===== src/rtl/alu_exec_stage.sv =====
// Integer ALU execute stage: 1-cycle registered result toward the CDB,
// with an output register plus a skid register so CDB stalls cost no issue bandwidth.

package alu_pkg;
    typedef enum logic [3:0] {
        noALU    = 4'd0,
        addALU   = 4'd1,
        subALU   = 4'd2,
        xorALU   = 4'd3,
        orALU    = 4'd4,
        andALU   = 4'd5,
        sllALU   = 4'd6,
        srlALU   = 4'd7,
        sraALU   = 4'd8,
        sltALU   = 4'd9,
        sltuALU  = 4'd10,
        luiALU   = 4'd11,
        auipcALU = 4'd12
    } ALU_operation_t;
endpackage

// state | meaning
// EMPTY | nothing held, cdb_valid=0
// ONE   | output register holds a result, skid empty
// TWO   | output register and skid both hold results (skid is younger), in_ready=0
module alu_exec_stage #(
    parameter int XLEN  = 32,
    parameter int TAG_W = 6
) (
    input  logic             clk,
    input  logic             reset,
    input  logic             flush,
    input  logic             in_valid,
    output logic             in_ready,
    input  logic [3:0]       in_op,
    input  logic [XLEN-1:0]  in_a,
    input  logic [XLEN-1:0]  in_b,
    input  logic [XLEN-1:0]  in_pc,
    input  logic [TAG_W-1:0] in_tag,
    output logic             cdb_valid,
    input  logic             cdb_ready,
    output logic [XLEN-1:0]  cdb_result,
    output logic             cdb_zero,
    output logic [TAG_W-1:0] cdb_tag
);
    import alu_pkg::*;

    localparam int SH_W = $clog2(XLEN);

    typedef enum logic [1:0] {EMPTY, ONE, TWO} occ_e;

    occ_e             state_q, state_d;
    logic [XLEN-1:0]  out_result_q, out_result_d;
    logic [TAG_W-1:0] out_tag_q, out_tag_d;
    logic [XLEN-1:0]  skid_result_q, skid_result_d;
    logic [TAG_W-1:0] skid_tag_q, skid_tag_d;
    logic             in_ready_q, in_ready_d;

    logic [XLEN-1:0]  alu_result;
    logic [SH_W-1:0]  shamt;
    logic             accept;
    logic             drain;

    assign shamt = in_b[SH_W-1:0];

    always_comb begin
        alu_result = '0;
        case (in_op)
            addALU:   alu_result = in_a + in_b;
            subALU:   alu_result = in_a - in_b;
            xorALU:   alu_result = in_a ^ in_b;
            orALU:    alu_result = in_a | in_b;
            andALU:   alu_result = in_a & in_b;
            sllALU:   alu_result = in_a << shamt;
            srlALU:   alu_result = in_a >> shamt;
            sraALU:   alu_result = $unsigned($signed(in_a) >>> shamt);
            sltALU:   alu_result = {{(XLEN-1){1'b0}}, ($signed(in_a) < $signed(in_b))};
            sltuALU:  alu_result = {{(XLEN-1){1'b0}}, (in_a < in_b)};
            luiALU:   alu_result = in_b;
            auipcALU: alu_result = in_pc + in_b;
            default:  alu_result = '0;
        endcase
    end

    assign accept = in_valid && in_ready_q;
    assign drain  = (state_q != EMPTY) && cdb_ready;

    always_comb begin
        state_d       = state_q;
        out_result_d  = out_result_q;
        out_tag_d     = out_tag_q;
        skid_result_d = skid_result_q;
        skid_tag_d    = skid_tag_q;
        case (state_q)
            EMPTY: begin
                if (accept) begin
                    out_result_d = alu_result;
                    out_tag_d    = in_tag;
                    state_d      = ONE;
                end
            end
            ONE: begin
                if (accept && drain) begin
                    out_result_d = alu_result;
                    out_tag_d    = in_tag;
                end else if (accept) begin
                    skid_result_d = alu_result;
                    skid_tag_d    = in_tag;
                    state_d       = TWO;
                end else if (drain) begin
                    state_d = EMPTY;
                end
            end
            TWO: begin
                // skid is the older pending entry once the output register drains
                if (drain) begin
                    out_result_d = skid_result_q;
                    out_tag_d    = skid_tag_q;
                    state_d      = ONE;
                end
            end
            default: state_d = EMPTY;
        endcase
        if (flush) begin
            state_d = EMPTY;
        end
        in_ready_d = (state_d != TWO);
    end

    always_ff @(posedge clk) begin
        if (reset) begin
            state_q       <= EMPTY;
            out_result_q  <= '0;
            out_tag_q     <= '0;
            skid_result_q <= '0;
            skid_tag_q    <= '0;
            in_ready_q    <= 1'b1;
        end else begin
            state_q       <= state_d;
            out_result_q  <= out_result_d;
            out_tag_q     <= out_tag_d;
            skid_result_q <= skid_result_d;
            skid_tag_q    <= skid_tag_d;
            in_ready_q    <= in_ready_d;
        end
    end

    assign in_ready   = in_ready_q;
    assign cdb_valid  = (state_q != EMPTY);
    assign cdb_result = out_result_q;
    assign cdb_tag    = out_tag_q;
    // gated by valid so the idle/reset value reads 0 rather than "result is zero"
    assign cdb_zero   = cdb_valid && (out_result_q == '0);

endmodule


===== config.mk =====
export PLATFORM = ihp-sg13g2
export DESIGN_NAME = alu_exec_stage
export DESIGN_NICKNAME = d
export VERILOG_FILES = /design/src/rtl/alu_exec_stage.sv
export SDC_FILE = /design/constraint.sdc
export NUM_CORES = 1
export LEC_CHECK = 0
export BUFFER_PORTS_ARGS = -buffer_cell sg13g2_buf_2
export CORE_ASPECT_RATIO = 0.75
export CORE_MARGIN = 25
export CORE_UTILIZATION = 48
export CTS_CLUSTER_SIZE = 6
export DETAILED_ROUTE_END_ITERATION = 10
export GPL_ROUTABILITY_DRIVEN = 0
export PLACE_DENSITY = 0.79
export SETUP_SLACK_MARGIN = 0.15
export SLEW_MARGIN = 40
export SYNTH_ARGS = -nofsm -noshare
export SYNTH_HDL_FRONTEND = slang
export SYNTH_SLANG_ARGS = --single-unit

===== constraint.sdc =====
create_clock -name clk -period 2.74 [get_ports clk]
set_input_delay 0.685 -clock clk [delete_from_list [all_inputs] [get_ports clk]]
set_output_delay 0.685 -clock clk [all_outputs]
set_load 0.01 [all_outputs]

# Word level (Yosys, flattened, before mapping)
# Index checks and enable logic that the tools add are counted.
[totals] word_cells=62 out_inout_bits=41 ff_bits=79
[op_classes] n_bitwise=4 n_addsub=3 n_reduce_logical=10 magnitude_cmp=2 n_eq_ne=18 mux=16 n_shift=3
[ops] op="$pmux W32 S12" count=1
[ops] op="$mux W32" count=3
[ops] op="$pmux W32 S3" count=1
[ops] op="$add A32 B32 Y32" count=2
[ops] op="$lt A32 B32 Y1" count=2
[ops] op="$and A32 B32 Y32" count=1
[ops] op="$logic_not A32 Y1" count=1
[ops] op="$or A32 B32 Y32" count=1
[ops] op="$shl A32 B5 Y32" count=1
[ops] op="$shr A32 B5 Y32" count=1
[ops] op="$sshr A32 B5 Y32" count=1
[ops] op="$sub A32 B32 Y32" count=1
[ops] op="$xor A32 B32 Y32" count=1
[ops] op="$eq A4 B4 Y1 const B" count=5
[ops] op="$mux W6" count=3
[ops] op="$pmux W6 S3" count=1
[ops] op="$eq A4 B3 Y1 const B" count=4
[ops] op="$mux W2" count=6
[ops] op="$eq A4 B2 Y1 const B" count=2
[ops] op="$ne A2 B2 Y1 const B" count=4
[ops] op="$pmux W2 S3" count=1
[ops] op="$eq A4 B1 Y1 const B" count=1
[ops] op="$logic_and A1 B1 Y1" count=4
[ops] op="$reduce_and A4 Y1" count=1
[ops] op="7 further kinds" count=7

# Depth between registers and ports, before layout
# Gate-level depths: netlist of run 1.
[depth] depth_word=8 mapped_depth=20

# Worst setup path after synthesis of run 1
# OpenSTA, ideal clock, no wires.
[synth_timing] kind="input to register" from="input port in_op[0]" to="register out_result_q[25], in the netlist cdb_result[25]" n_path_buf=5 setup_slack_ns=-0.002 arrival_time_ns=2.615 cell_stages=19 required_time_ns=2.613 path_cell_list="buf_8 > nand2b_2 > buf_8 > nor2_1 > buf_4 > mux2_1 > buf_1 > nor2_1 > nor4_1 > nand2_1 > and3_1 > buf_2 > o21ai_1 > and4_1 > a21o_1 > a21oi_2 > a21o_1 > a221oi_1 > o21ai_1"
[synth_between] elab_chain_len=4 elab_cells_between_ends=16
[synth_rtl] element="from (decl)" line="35" rtl="input logic [3:0] in_op,"
[synth_rtl] element="$eq A4 B4 Y1 (tied with other cells)" line="68" rtl="case (in_op)"
[synth_rtl] element="$pmux W32 S12 (*)" line="68"
[synth_rtl] element="$mux W32 (on tied branches)" line="103, 96"
[synth_rtl] element="$pmux W32 S3 (*)" line="94" rtl="case (state_q)"
[synth_rtl] element="to (signal assigned)" line="140" rtl="out_result_q <= out_result_d;"
[synth_rtl] element="to (decl)" line="53" rtl="logic [XLEN-1:0] out_result_q, out_result_d;"
# Mark *: on every way between the ends. The rest lies on a longest branch, timed or not. The select of a mux whose other input is x is not followed.
# A chain may end at the register's enable or synchronous reset.

# Worst setup path after layout of run 1
[layout_timing] from="input port in_op[2]" to="register out_result_q[15], in the netlist cdb_result[15]"
# The elaborated chain is that of the path after synthesis.

==> results.md, run 1 <==
* Clk slew on worst S/H paths at 0.03 ns
* Critical path class: in2reg
* Hold Buf Count CTS at 0
* Initial antenna violation count at 0
* Max-fanout violation count at 1
* Fmax at 340.5 MHz
* Crit path required time at 2.90 ns
* Ant diodes at 0
* Largest family of logic cells by synthesized area: simple AND/OR/NAND/NOR gates
* Max-cap viol count at 0
* DR iter-0 viols at 1855
* WP buf/inv at 8
* Cell variety after synth at 39
* Primary FF master, synth: dfrbpq_1
* Pins over their slew limit at 0
* Post-route minimum period at 2.937 ns
* Delay-heaviest family, CP: compound AO/OA/AOI/OAI gates
* Leak at 1340 nW
* Tapcells at 0
* Area of the multi-input gates at 18070 µm²
* CTS tree: done
* Setup slack at placement at -0.4955 ns
* Vias per cell at 6.520
* # nets final at 3067
* R2R Setup Slk at 0.94 ns
* Core area at 49970 µm²
* RSZ-0062 raised after global routing: true
* Post-synthesis register bit count at 79
* Final period util at 107.2%
* Gr busiest metal: Metal2
* Min Hold Slack at 0.3003 ns
* Metal4 usage at 1.557%
* Post-synthesis xor/xnor area fraction at 4.718%
* Tot Pwr at 4.800 mW
* Clock Path Buffers at 2
* Area Overhead vs Synth at 29.54%
* Crit-path cells: buf_8, buf_2, nand2b_2, buf_2, buf_8, o21ai_1, a21oi_2, a21oi_2, a221oi_1, buf_2, o21ai_1, buf_2, buf_1, o21ai_1, a22oi_1, nand2_1, xnor2_1, a221oi_1, buf_2, o21ai_1, nand2_1, a21oi_2
* Routed WL at 83520 µm
* Crit path arrival time at 3.10 ns
* Number of routed nets with antenna violations at 0
* Tightest Pin Transition at 0.4294 ns
* Final WS setup at -0.1970 ns
* Maximum VDD drop at 3832 µV
* First-pass GRT wire length at 123700 µm
* Status: finished, violations left
* Syn avg cell area at 11.01 µm²
* Sequential share of the synthesized area at 15.92%
* I/O pin cnt at 152
* Post-synthesis compound-gate area fraction at 25.48%
* DRC errors left at 0
* Metal3 Use GR at 21.74%
* CTS root buf: buf_8
* Slowest CP cell: a221oi_1
* Worst-Skew Late Latency at 0.29 ns
* Setup Skew at 0.004559 ns
* Vias in the first global route at 17820
* # fillers at 2749
* # setup viols final at 33
* Synthesized instance count at 2207
* Drt pass-1 iters at 7
* Post-synthesis simple-gate area fraction at 33.13%
* HP Class: reg2reg
* Detailed-route wire length per cell at 28.26 µm
* Crit-path max FO at 7
* Final hold vios at 0
* Startpoint Class: primary input
* Mapped Area at 24310 µm²
* Failing checks: max-fanout violations, negative setup slack
* GR Util Metal2 at 31.54%
* Power Dens Cells at 152.4 nW/µm²
* Largest stage delay on the critical path at 0.27 ns
* Worst slew margin at 82.88%
* Setup crit end kind: register
* Total grt overflow at 0
* YS warnings at 1
* Clock sink count at 79
* Post-synthesis mux area share at 9.353%
* Total vias in the final route at 19270
* Die Y at 244.9 µm
* Register area at 3870 µm²
* Initial Util at 48.65%
* Fraction of layout cells with a size suffix above 1 at 13.27%
* Rows at 51
* Fin util at 63.02%
* Die Wd at 309.9 µm
* Largest net degree at the start of global routing at 17
* Die ar. at 75880 µm²
* CTS buffer count at 17
* Most common cell on crit path: buf_2
* # port buffers at 151
* HPWL after DPL at 69630 µm
* H-tree Lvls at 4
* Global-route usage over all layers at 13.61%
[registers in the layout, indices dropped and copies added, names as in the netlist]
signal,cells
cdb_result,32
cdb_tag,6
in_ready,1
skid_result_q,32
skid_tag_q,6
state_q,2
[final timing paths]
path / start / end / depth (start not counted)
min reg2reg: skid_result_q[8]$_SDFFE_PP0P_ / skid_result_q[8]$_SDFFE_PP0P_ / 2
min: skid_result_q[8]$_SDFFE_PP0P_ / skid_result_q[8]$_SDFFE_PP0P_ / 2
max: in_op[2] / cdb_result[15]$_SDFFE_PP0P_ / 22
max reg2reg: state_q[0]$_SDFF_PP0_ / cdb_result[25]$_SDFFE_PP0P_ / 8
[what timing repair did]
| action | 4_1_cts | 5_1_grt |
|---|---|---|
| pin swaps | 92 | 89 |
| cloned | 0 | 0 |
| setup endpoints to repair | 39 | 60 |
| resized for setup | 54 | 59 |
| setup buffers | 41 | 39 |
[cell usage after synthesis, types with 2 or more instances]
library cell,n,area share [%]
nand2_2,2,0.090
mux4_1,3,0.47
xor2_1,27,1.6
or4_1,2,0.12
nor2_1,297,8.9
mux2_1,119,8.9
nand2b_1,40,1.5
buf_8,16,1.6
a21o_1,32,1.7
nand2_1,242,7.2
a21oi_1,200,7.5
or3_1,9,0.47
inv_1,85,1.9
nor2b_2,2,0.10
nor3_2,5,0.34
nor4_1,24,1.1
nand3_1,88,3.3
o21ai_1,273,10
nand2b_2,3,0.18
and2_1,62,2.3
nor4_2,6,0.54
dfrbpq_1,79,16
buf_4,6,0.36
nor2b_1,40,1.5
a22oi_1,63,2.8
nand4_1,18,0.81
or2_1,31,1.2
buf_2,35,1.3
xnor2_1,52,3.1
nand3b_1,4,0.21
a221oi_1,50,3.0
and4_1,4,0.24
nor3_1,60,2.2
a21oi_2,6,0.36
and3_1,17,0.89
buf_1,202,6.0
[per-stage QoR]
step / instance area, µm² / TNS [ns] / std cells
final: 31490 / -2.906 / 2955
after global routing: 31490 / -7.618 / 2955
after CTS: 30890 / -0.02401 / 2916
after detailed placement: 29430 / -12.90 / 2857
after global placement: 29430 / -7.631 / 2857
after floorplan: 25100 / 0 / 2285
[area by class of cell]
type                    count  share of cell area, %
multi-input cells        1781                  57.39
tie cells                  79                  1.821
repair buffers            912                  24.61
clock buffers              17                  2.380
flip-flops and latches     79                  12.29
inverters                  86                  1.492
clock inverters             1                0.01729
[per-layer routing]
metal / vias to the layer above / wire [µm]
Metal4: 105 / 9647
Metal3: 1481 / 36280
Metal1: 9045 / -
Metal2: 8636 / 35900
Metal5: - / 1690
[placed cells by master, fill, tap and decap left out, types with 86 or more instances in the layout]
cell type / instances
mux2_1: 119
nand3_1: 88
o21ai_1: 273
inv_1: 86
nor2_1: 285
buf_2: 233
a21oi_1: 171
nand2_1: 233
buf_1: 635
[cell families (layout without fill, tap and decap cells)]
family	after synthesis	count (layout)
XOR/XNOR	79	79
other	1	79
AO/OA/AOI/OAI	624	624
AND/OR/NAND/NOR	956	956
multiplexers	122	122
buffers and inverters	346	1016
flip-flops	79	79
[worst min-delay path: cells and delay by family, from the launching register on]
kind	cells	cell delay [ns]
AOI/OAI and AO/OA	1	0.06
and+or+nand+nor	1	0.03
DFF	1	0.17
[power breakdown]
part           total [mW]  switching, mW  internal [mW]
registers            1.67         0.0314           1.63
clock network        1.25          0.378          0.873
logic                1.88           1.08          0.803
total                4.80           1.49           3.31
No activity file was read; power rests on OpenSTA's default activity.
==> run 2, diff against run 1 <==
--- a/config.mk
+++ b/config.mk
@@ -5,14 +5,15 @@
 export SDC_FILE = /design/constraint.sdc
 export NUM_CORES = 1
 export LEC_CHECK = 0
-export BUFFER_PORTS_ARGS = -buffer_cell sg13g2_buf_2
+export BUFFER_PORTS_ARGS = -buffer_cell sg13g2_buf_4
 export CORE_ASPECT_RATIO = 0.75
 export CORE_MARGIN = 25
 export CORE_UTILIZATION = 48
 export CTS_CLUSTER_SIZE = 6
 export DETAILED_ROUTE_END_ITERATION = 10
 export GPL_ROUTABILITY_DRIVEN = 0
-export PLACE_DENSITY = 0.79
+export MAX_ROUTING_LAYER = Metal4
+export PLACE_DENSITY = 0.76
 export SETUP_SLACK_MARGIN = 0.15
 export SLEW_MARGIN = 40
 export SYNTH_ARGS = -nofsm -noshare
==> constraint.sdc (replaced) <==
create_clock -name clk -period 3.47 [get_ports clk]
set_input_delay 0.8675 -clock clk [delete_from_list [all_inputs] [get_ports clk]]
set_output_delay 0.8675 -clock clk [all_outputs]
set_load 0.01 [all_outputs]
==> results.md, run 2 (synthesis results as in run 1) <==
* I/O pin cnt at 152
* Drt pass-1 iters at 7
* Pins over their slew limit at 0
* Crit-path max FO at 7
* Critical path class: in2reg
* Initial antenna violation count at 0
* Fin util at 54.87%
* Clock power frac at 27.7%
* RSZ-0062 raised after global routing: true
* Net Sw Power at 1.078 mW
* Design area at 27420 µm²
* Routed WL at 75850 µm
* WP buf/inv at 5
* Setup crit end kind: register
* Detailed-route wire length per cell at 31.02 µm
* Area Overhead vs Synth at 12.79%
* Total grt overflow at 0
* # setup viols final at 0
* Tightest Pin Transition at 0.4361 ns
* Pint at 2.480 mW
* Max-fanout violation count at 1
* Worst slew margin at 82.61%
* Vias per cell at 6.905
* Non-Filler Instances at 2445
* Inst Count DP at 2414
* # nets final at 2557
* Die ar. at 75880 µm²
* Status: finished, violations left
* Die Y at 244.9 µm
* Number of routed nets with antenna violations at 0
* Final period util at 93.26%
* Global-route usage over all layers at 17.35%
* CTS tree: done
* DRC errors left at 0
* HPWL after DPL at 64270 µm
* Tapcells at 0
* Clock sink count at 79
* Max-cap viol count at 0
* Leak at 1528 nW
* # port buffers at 151
* Comb power frac at 35.3%
* Rows at 51
* Fraction of layout cells with a size suffix above 1 at 8.875%
* Final hold vios at 0
* Post-route minimum period at 3.236 ns
* Initial Util at 48.65%
* Maximum VDD drop at 4794 µV
* Die Wd at 309.9 µm
* Commonest non-fill, non-tap cell in the layout: nor2_1
* Fmax at 309.0 MHz
* Crit path required time at 3.63 ns
* Delay-heaviest family, CP: compound AO/OA/AOI/OAI gates
* Placed instance area at 26560 µm²
* Net Sw Frac at 30.28%
* H-tree Lvls at 4
* Clock Path Buffers at 2
* Worst-Skew Late Latency at 0.29 ns
* Total vias in the final route at 16880
* DR iter-0 viols at 1743
* Most frequent cells in the layout: nor2_1, o21ai_1, nand2_1
* HP Class: reg2reg
* Tot Pwr at 3.560 mW
* Crit-path cells: buf_4, nor2b_2, buf_1, buf_1, nand3_1, a21oi_1, a21oi_1, o21ai_1, nor3_2, and3_1, o21ai_1, buf_2, nand3_1, buf_1, a21oi_1, a221oi_1, a221oi_1, a21o_1, a21oi_1
* Setup Skew at 0.003799 ns
* Vias in the first global route at 16220
* Largest stage delay on the critical path at 0.23 ns
* Sequential power share at 37.0%
* Largest net degree at the start of global routing at 17
* Startpoint Class: primary input
* Power Dens Cells at 129.8 nW/µm²
* First-pass GRT wire length at 113700 µm
* Final TNS setup at 0 ns
* Most common cell on crit path: a21oi_1
* Failing checks: max-fanout violations
* Core area at 49970 µm²
* CTS buffer count at 17
* Ant diodes at 0
* Clk slew on worst S/H paths at 0.03 ns
* Crit path arrival time at 3.40 ns
* Slowest CP cell: o21ai_1
* CTS root buf: buf_8
## run 2: cell count changes in the layout (fill, tap and decap cells not counted), sizes merged
cell and change:
buf -510
## run 2: what timing repair did
item / in CTS / in global routing
resized for setup: 0 / 1
hold buffers: 0 / 0
setup buffers: 0 / 13
endpoints found under the setup margin: 0 / 18
## run 2: power by group through the flow
stage	sequential, mW	clock, mW	combinational (mW)
6_report	1.32	0.985	1.26
3_5_place_dp	1.33	0	1.20
4_1_cts	1.32	0.995	1.21
2_1_floorplan	1.32	0	0.841
3_3_place_gp	1.33	0	1.18
5_1_grt	1.32	1.03	1.35
## run 2: path summary, 6_finish.rpt
kind,from,endpoint,slack [ns],cells past startpoint
max,in_op[3],cdb_result[30]$_SDFFE_PP0P_,0.23,19
min,skid_tag_q[1]$_SDFFE_PP0P_,skid_tag_q[1]$_SDFFE_PP0P_,0.30,2
max reg2reg,state_q[1]$_SDFF_PP0_,cdb_result[5]$_SDFFE_PP0P_,1.65,8
min reg2reg,skid_tag_q[1]$_SDFFE_PP0P_,skid_tag_q[1]$_SDFFE_PP0P_,0.30,2
## run 2: worst register-to-register path: stages (launching register included)
cell and delay [ns]:
dfrbpq_1 0.22, nor2_1 0.10, o21ai_1 0.29, and2_1 0.25
buf_1 0.17, buf_1 0.22, buf_1 0.22, nand2_1 0.12
a21oi_1 0.09
## run 2: area by class of cell
type | instances | area, µm²
clock inverter | 1 | 5.443
tie | 79 | 573.4
fill | 3053 | 22550
sequential | 79 | 3870
clock buffer | 17 | 749.3
multi-input combinational | 1781 | 17680
timing repair buffer | 402 | 4072
inverter | 86 | 469.9
## run 2: stage by stage
stage                     hold slack (ns)  worst slack [ns]
final                              0.2992            0.2339
after global routing               0.3215            0.1167
after CTS                          0.2964            0.2219
after detailed placement           0.2885          -0.08812
after global placement             0.2854            0.1085
after floorplan                    0.2777            0.5455
## run 2: routing by layer
metal	vias up	global-route usage [%]	wire length [µm]
Metal5	-	-	0
Metal3	986	22.31	37470
Metal2	7884	28.09	32610
Metal4	0	0.3546	5765
Metal1	8012	-	-
==> run 3, diff against run 2 <==
--- a/config.mk
+++ b/config.mk
@@ -6,7 +6,7 @@
 export NUM_CORES = 1
 export LEC_CHECK = 0
 export BUFFER_PORTS_ARGS = -buffer_cell sg13g2_buf_4
-export CORE_ASPECT_RATIO = 0.75
+export CORE_ASPECT_RATIO = 0.5
 export CORE_MARGIN = 25
 export CORE_UTILIZATION = 48
 export CTS_CLUSTER_SIZE = 6
==> constraint.sdc (replaced) <==
create_clock -name clk -period 3.47 [get_ports clk]
set_input_delay 0.8675 -clock clk [delete_from_list [all_inputs] [get_ports clk]]
set_output_delay 0.8675 -clock clk [all_outputs]
set_load 0.005 [all_outputs]
==> results.md, run 3 (synthesis results as in run 1) <==
* I/O pin cnt at 152
* Crit path arrival time at 3.33 ns
* Drt pass-1 iters at 5
* Worst-Skew Late Latency at 0.21 ns
* Vias in the first global route at 15880
* R2R Setup Slk at 1.66 ns
* Number of routed nets with antenna violations at 0
* Global-route usage over all layers at 16.05%
* Die Y at 209.1 µm
* Final hold vios at 0
* Reg-to-Reg Start: state_q[1]$_SDFF_PP0_
* Placed instance area at 26640 µm²
* Reg2reg path depth at 8
* Crit-path max FO at 8
* # port buffers at 151
* Fraction of layout cells with a size suffix above 1 at 9.435%
* Clk slew on worst S/H paths at 0.02 ns
* Setup slack at placement at -0.006994 ns
* End point of the critical path: cdb_result[30]$_SDFFE_PP0P_
* Clock Path Buffers at 2
* Critical path class: in2reg
* Core area at 49250 µm²
* Worst slew margin at 81.53%
* Design area at 27610 µm²
* Setup crit end kind: register
* # nets final at 2571
* CTS tree: done
* Non-Filler Instances at 2459
* Die Wd at 368.3 µm
* DR iter-0 viols at 1498
* Critical path startpoint: in_op[2]
* Pins over their slew limit at 0
* Hold_sp: skid_tag_q[3]$_SDFFE_PP0P_
* # setup viols final at 0
* DRC errors left at 0
* Setup Skew at 0.002524 ns
* Max-cap viol count at 0
* Tapcells at 0
* Power Dens Cells at 129.4 nW/µm²
* Clock sink count at 79
* Status: finished, violations left
* # fillers at 3009
* Maximum VDD drop at 2373 µV
* H-tree Lvls at 4
* First-pass GRT wire length at 107700 µm
* Vias per cell at 6.645
* Routed WL at 72030 µm
* Tightest Pin Transition at 0.4631 ns
* Fmax at 307.5 MHz
* Crit path required time at 3.55 ns
* Final TNS setup at 0 ns
* Hold Path Stages at 2
* HP Class: reg2reg
* Max-fanout violation count at 1
* Failing checks: max-fanout violations
* HPWL after DPL at 61200 µm
* Post-route minimum period at 3.252 ns
* CTS buffer count at 17
* Final WS setup at 0.2177 ns
* Largest net degree at the start of global routing at 17
* Area Overhead vs Synth at 13.57%
* Total grt overflow at 0
* Initial antenna violation count at 0
* Leak at 1462 nW
* Inst Count DP at 2424
* RR Endpoint: cdb_result[31]$_SDFFE_PP0P_
* Total vias in the final route at 16340
* Most frequent cells in the layout: nor2_1, o21ai_1, nand2_1
* Die ar. at 77010 µm²
* Startpoint Class: primary input
* CTS root buf: buf_16
* RSZ-0062 raised after global routing: true
* Initial Util at 49.36%
* Detailed-route wire length per cell at 29.29 µm
* Final period util at 93.72%
* Ant diodes at 0
* Commonest non-fill, non-tap cell in the layout: nor2_1
* Tot Pwr at 3.572 mW
* Rows at 41
run 3: cell count changes in the layout (fill, tap and decap cells not counted), moves of 2 or more:
cell     previous run  this run
buf_2              20        26
a21oi_2             6         9
nor2_1            297       295
a21oi_1           200       197
nor2_2              0         2
buf_1             228       236
run 3: cell type report:
cell class                      instances  area (µm²)  share of cell area, %
Tie cell                               79       573.4                  2.077
Sequential cell                        79        3870                  14.02
Clock buffer                           17       771.1                  2.793
Timing Repair Buffer                  416        4193                  15.19
Clock inverter                          1       5.443                0.01972
Inverter                               86       469.9                  1.702
Multi-Input combinational cell       1781       17720                  64.20
run 3: timing repair:
item                                    CTS  global route
hold buffers                              0             0
endpoints found under the setup margin    0            25
setup buffers                             0            17
resized for setup                         0            14
run 3: worst max-delay path: stages:
cell and delay [ns]:
buf_4 0.07, nor2b_2 0.17, buf_2 0.15, buf_2 0.14
buf_1 0.12, nand3_1 0.15, nand3_1 0.12, nand2b_2 0.10
nor4_2 0.19, nand2_1 0.11, and3_1 0.15, o21ai_1 0.16
nand3_1 0.12, buf_1 0.11, a21oi_1 0.07, a221oi_1 0.09
a221oi_1 0.17, buf_2 0.12, a21o_1 0.10, a21oi_1 0.06
run 3: report_power, final:
part | internal (mW) | total, mW | switching [mW]
sequential | 1.29 | 1.31 | 0.0227
clock | 0.706 | 0.994 | 0.287
combinational | 0.510 | 1.26 | 0.753
total | 2.51 | 3.57 | 1.06
run 3: per-layer routing:
metal	up-vias	global-route usage (%)	routed length, µm
Metal1	8042	-	-
Metal2	7487	26.50	32800
Metal3	812	20.28	34300
Metal4	0	0.2825	4931
Metal5	-	-	0
run 3: how the worst min path moves through the flow:
| stage | to |
|---|---|
| floorplan | skid_tag_q[0]$_SDFFE_PP0P_ |
| global placement | skid_tag_q[2]$_SDFFE_PP0P_ |
| detailed placement | skid_tag_q[5]$_SDFFE_PP0P_ |
| CTS | skid_tag_q[5]$_SDFFE_PP0P_ |
| global route | skid_tag_q[3]$_SDFFE_PP0P_ |
| finish | skid_tag_q[3]$_SDFFE_PP0P_ |
run 3: stage by stage:
step / utilization, % / hold WS, ns
5_1_grt: 56.06 / 0.3100
4_1_cts: 55.66 / 0.2988
2_1_floorplan: - / 0.2777
3_5_place_dp: 54.09 / 0.2921
3_3_place_gp: 54.09 / 0.2876
6_report: 56.06 / 0.2967
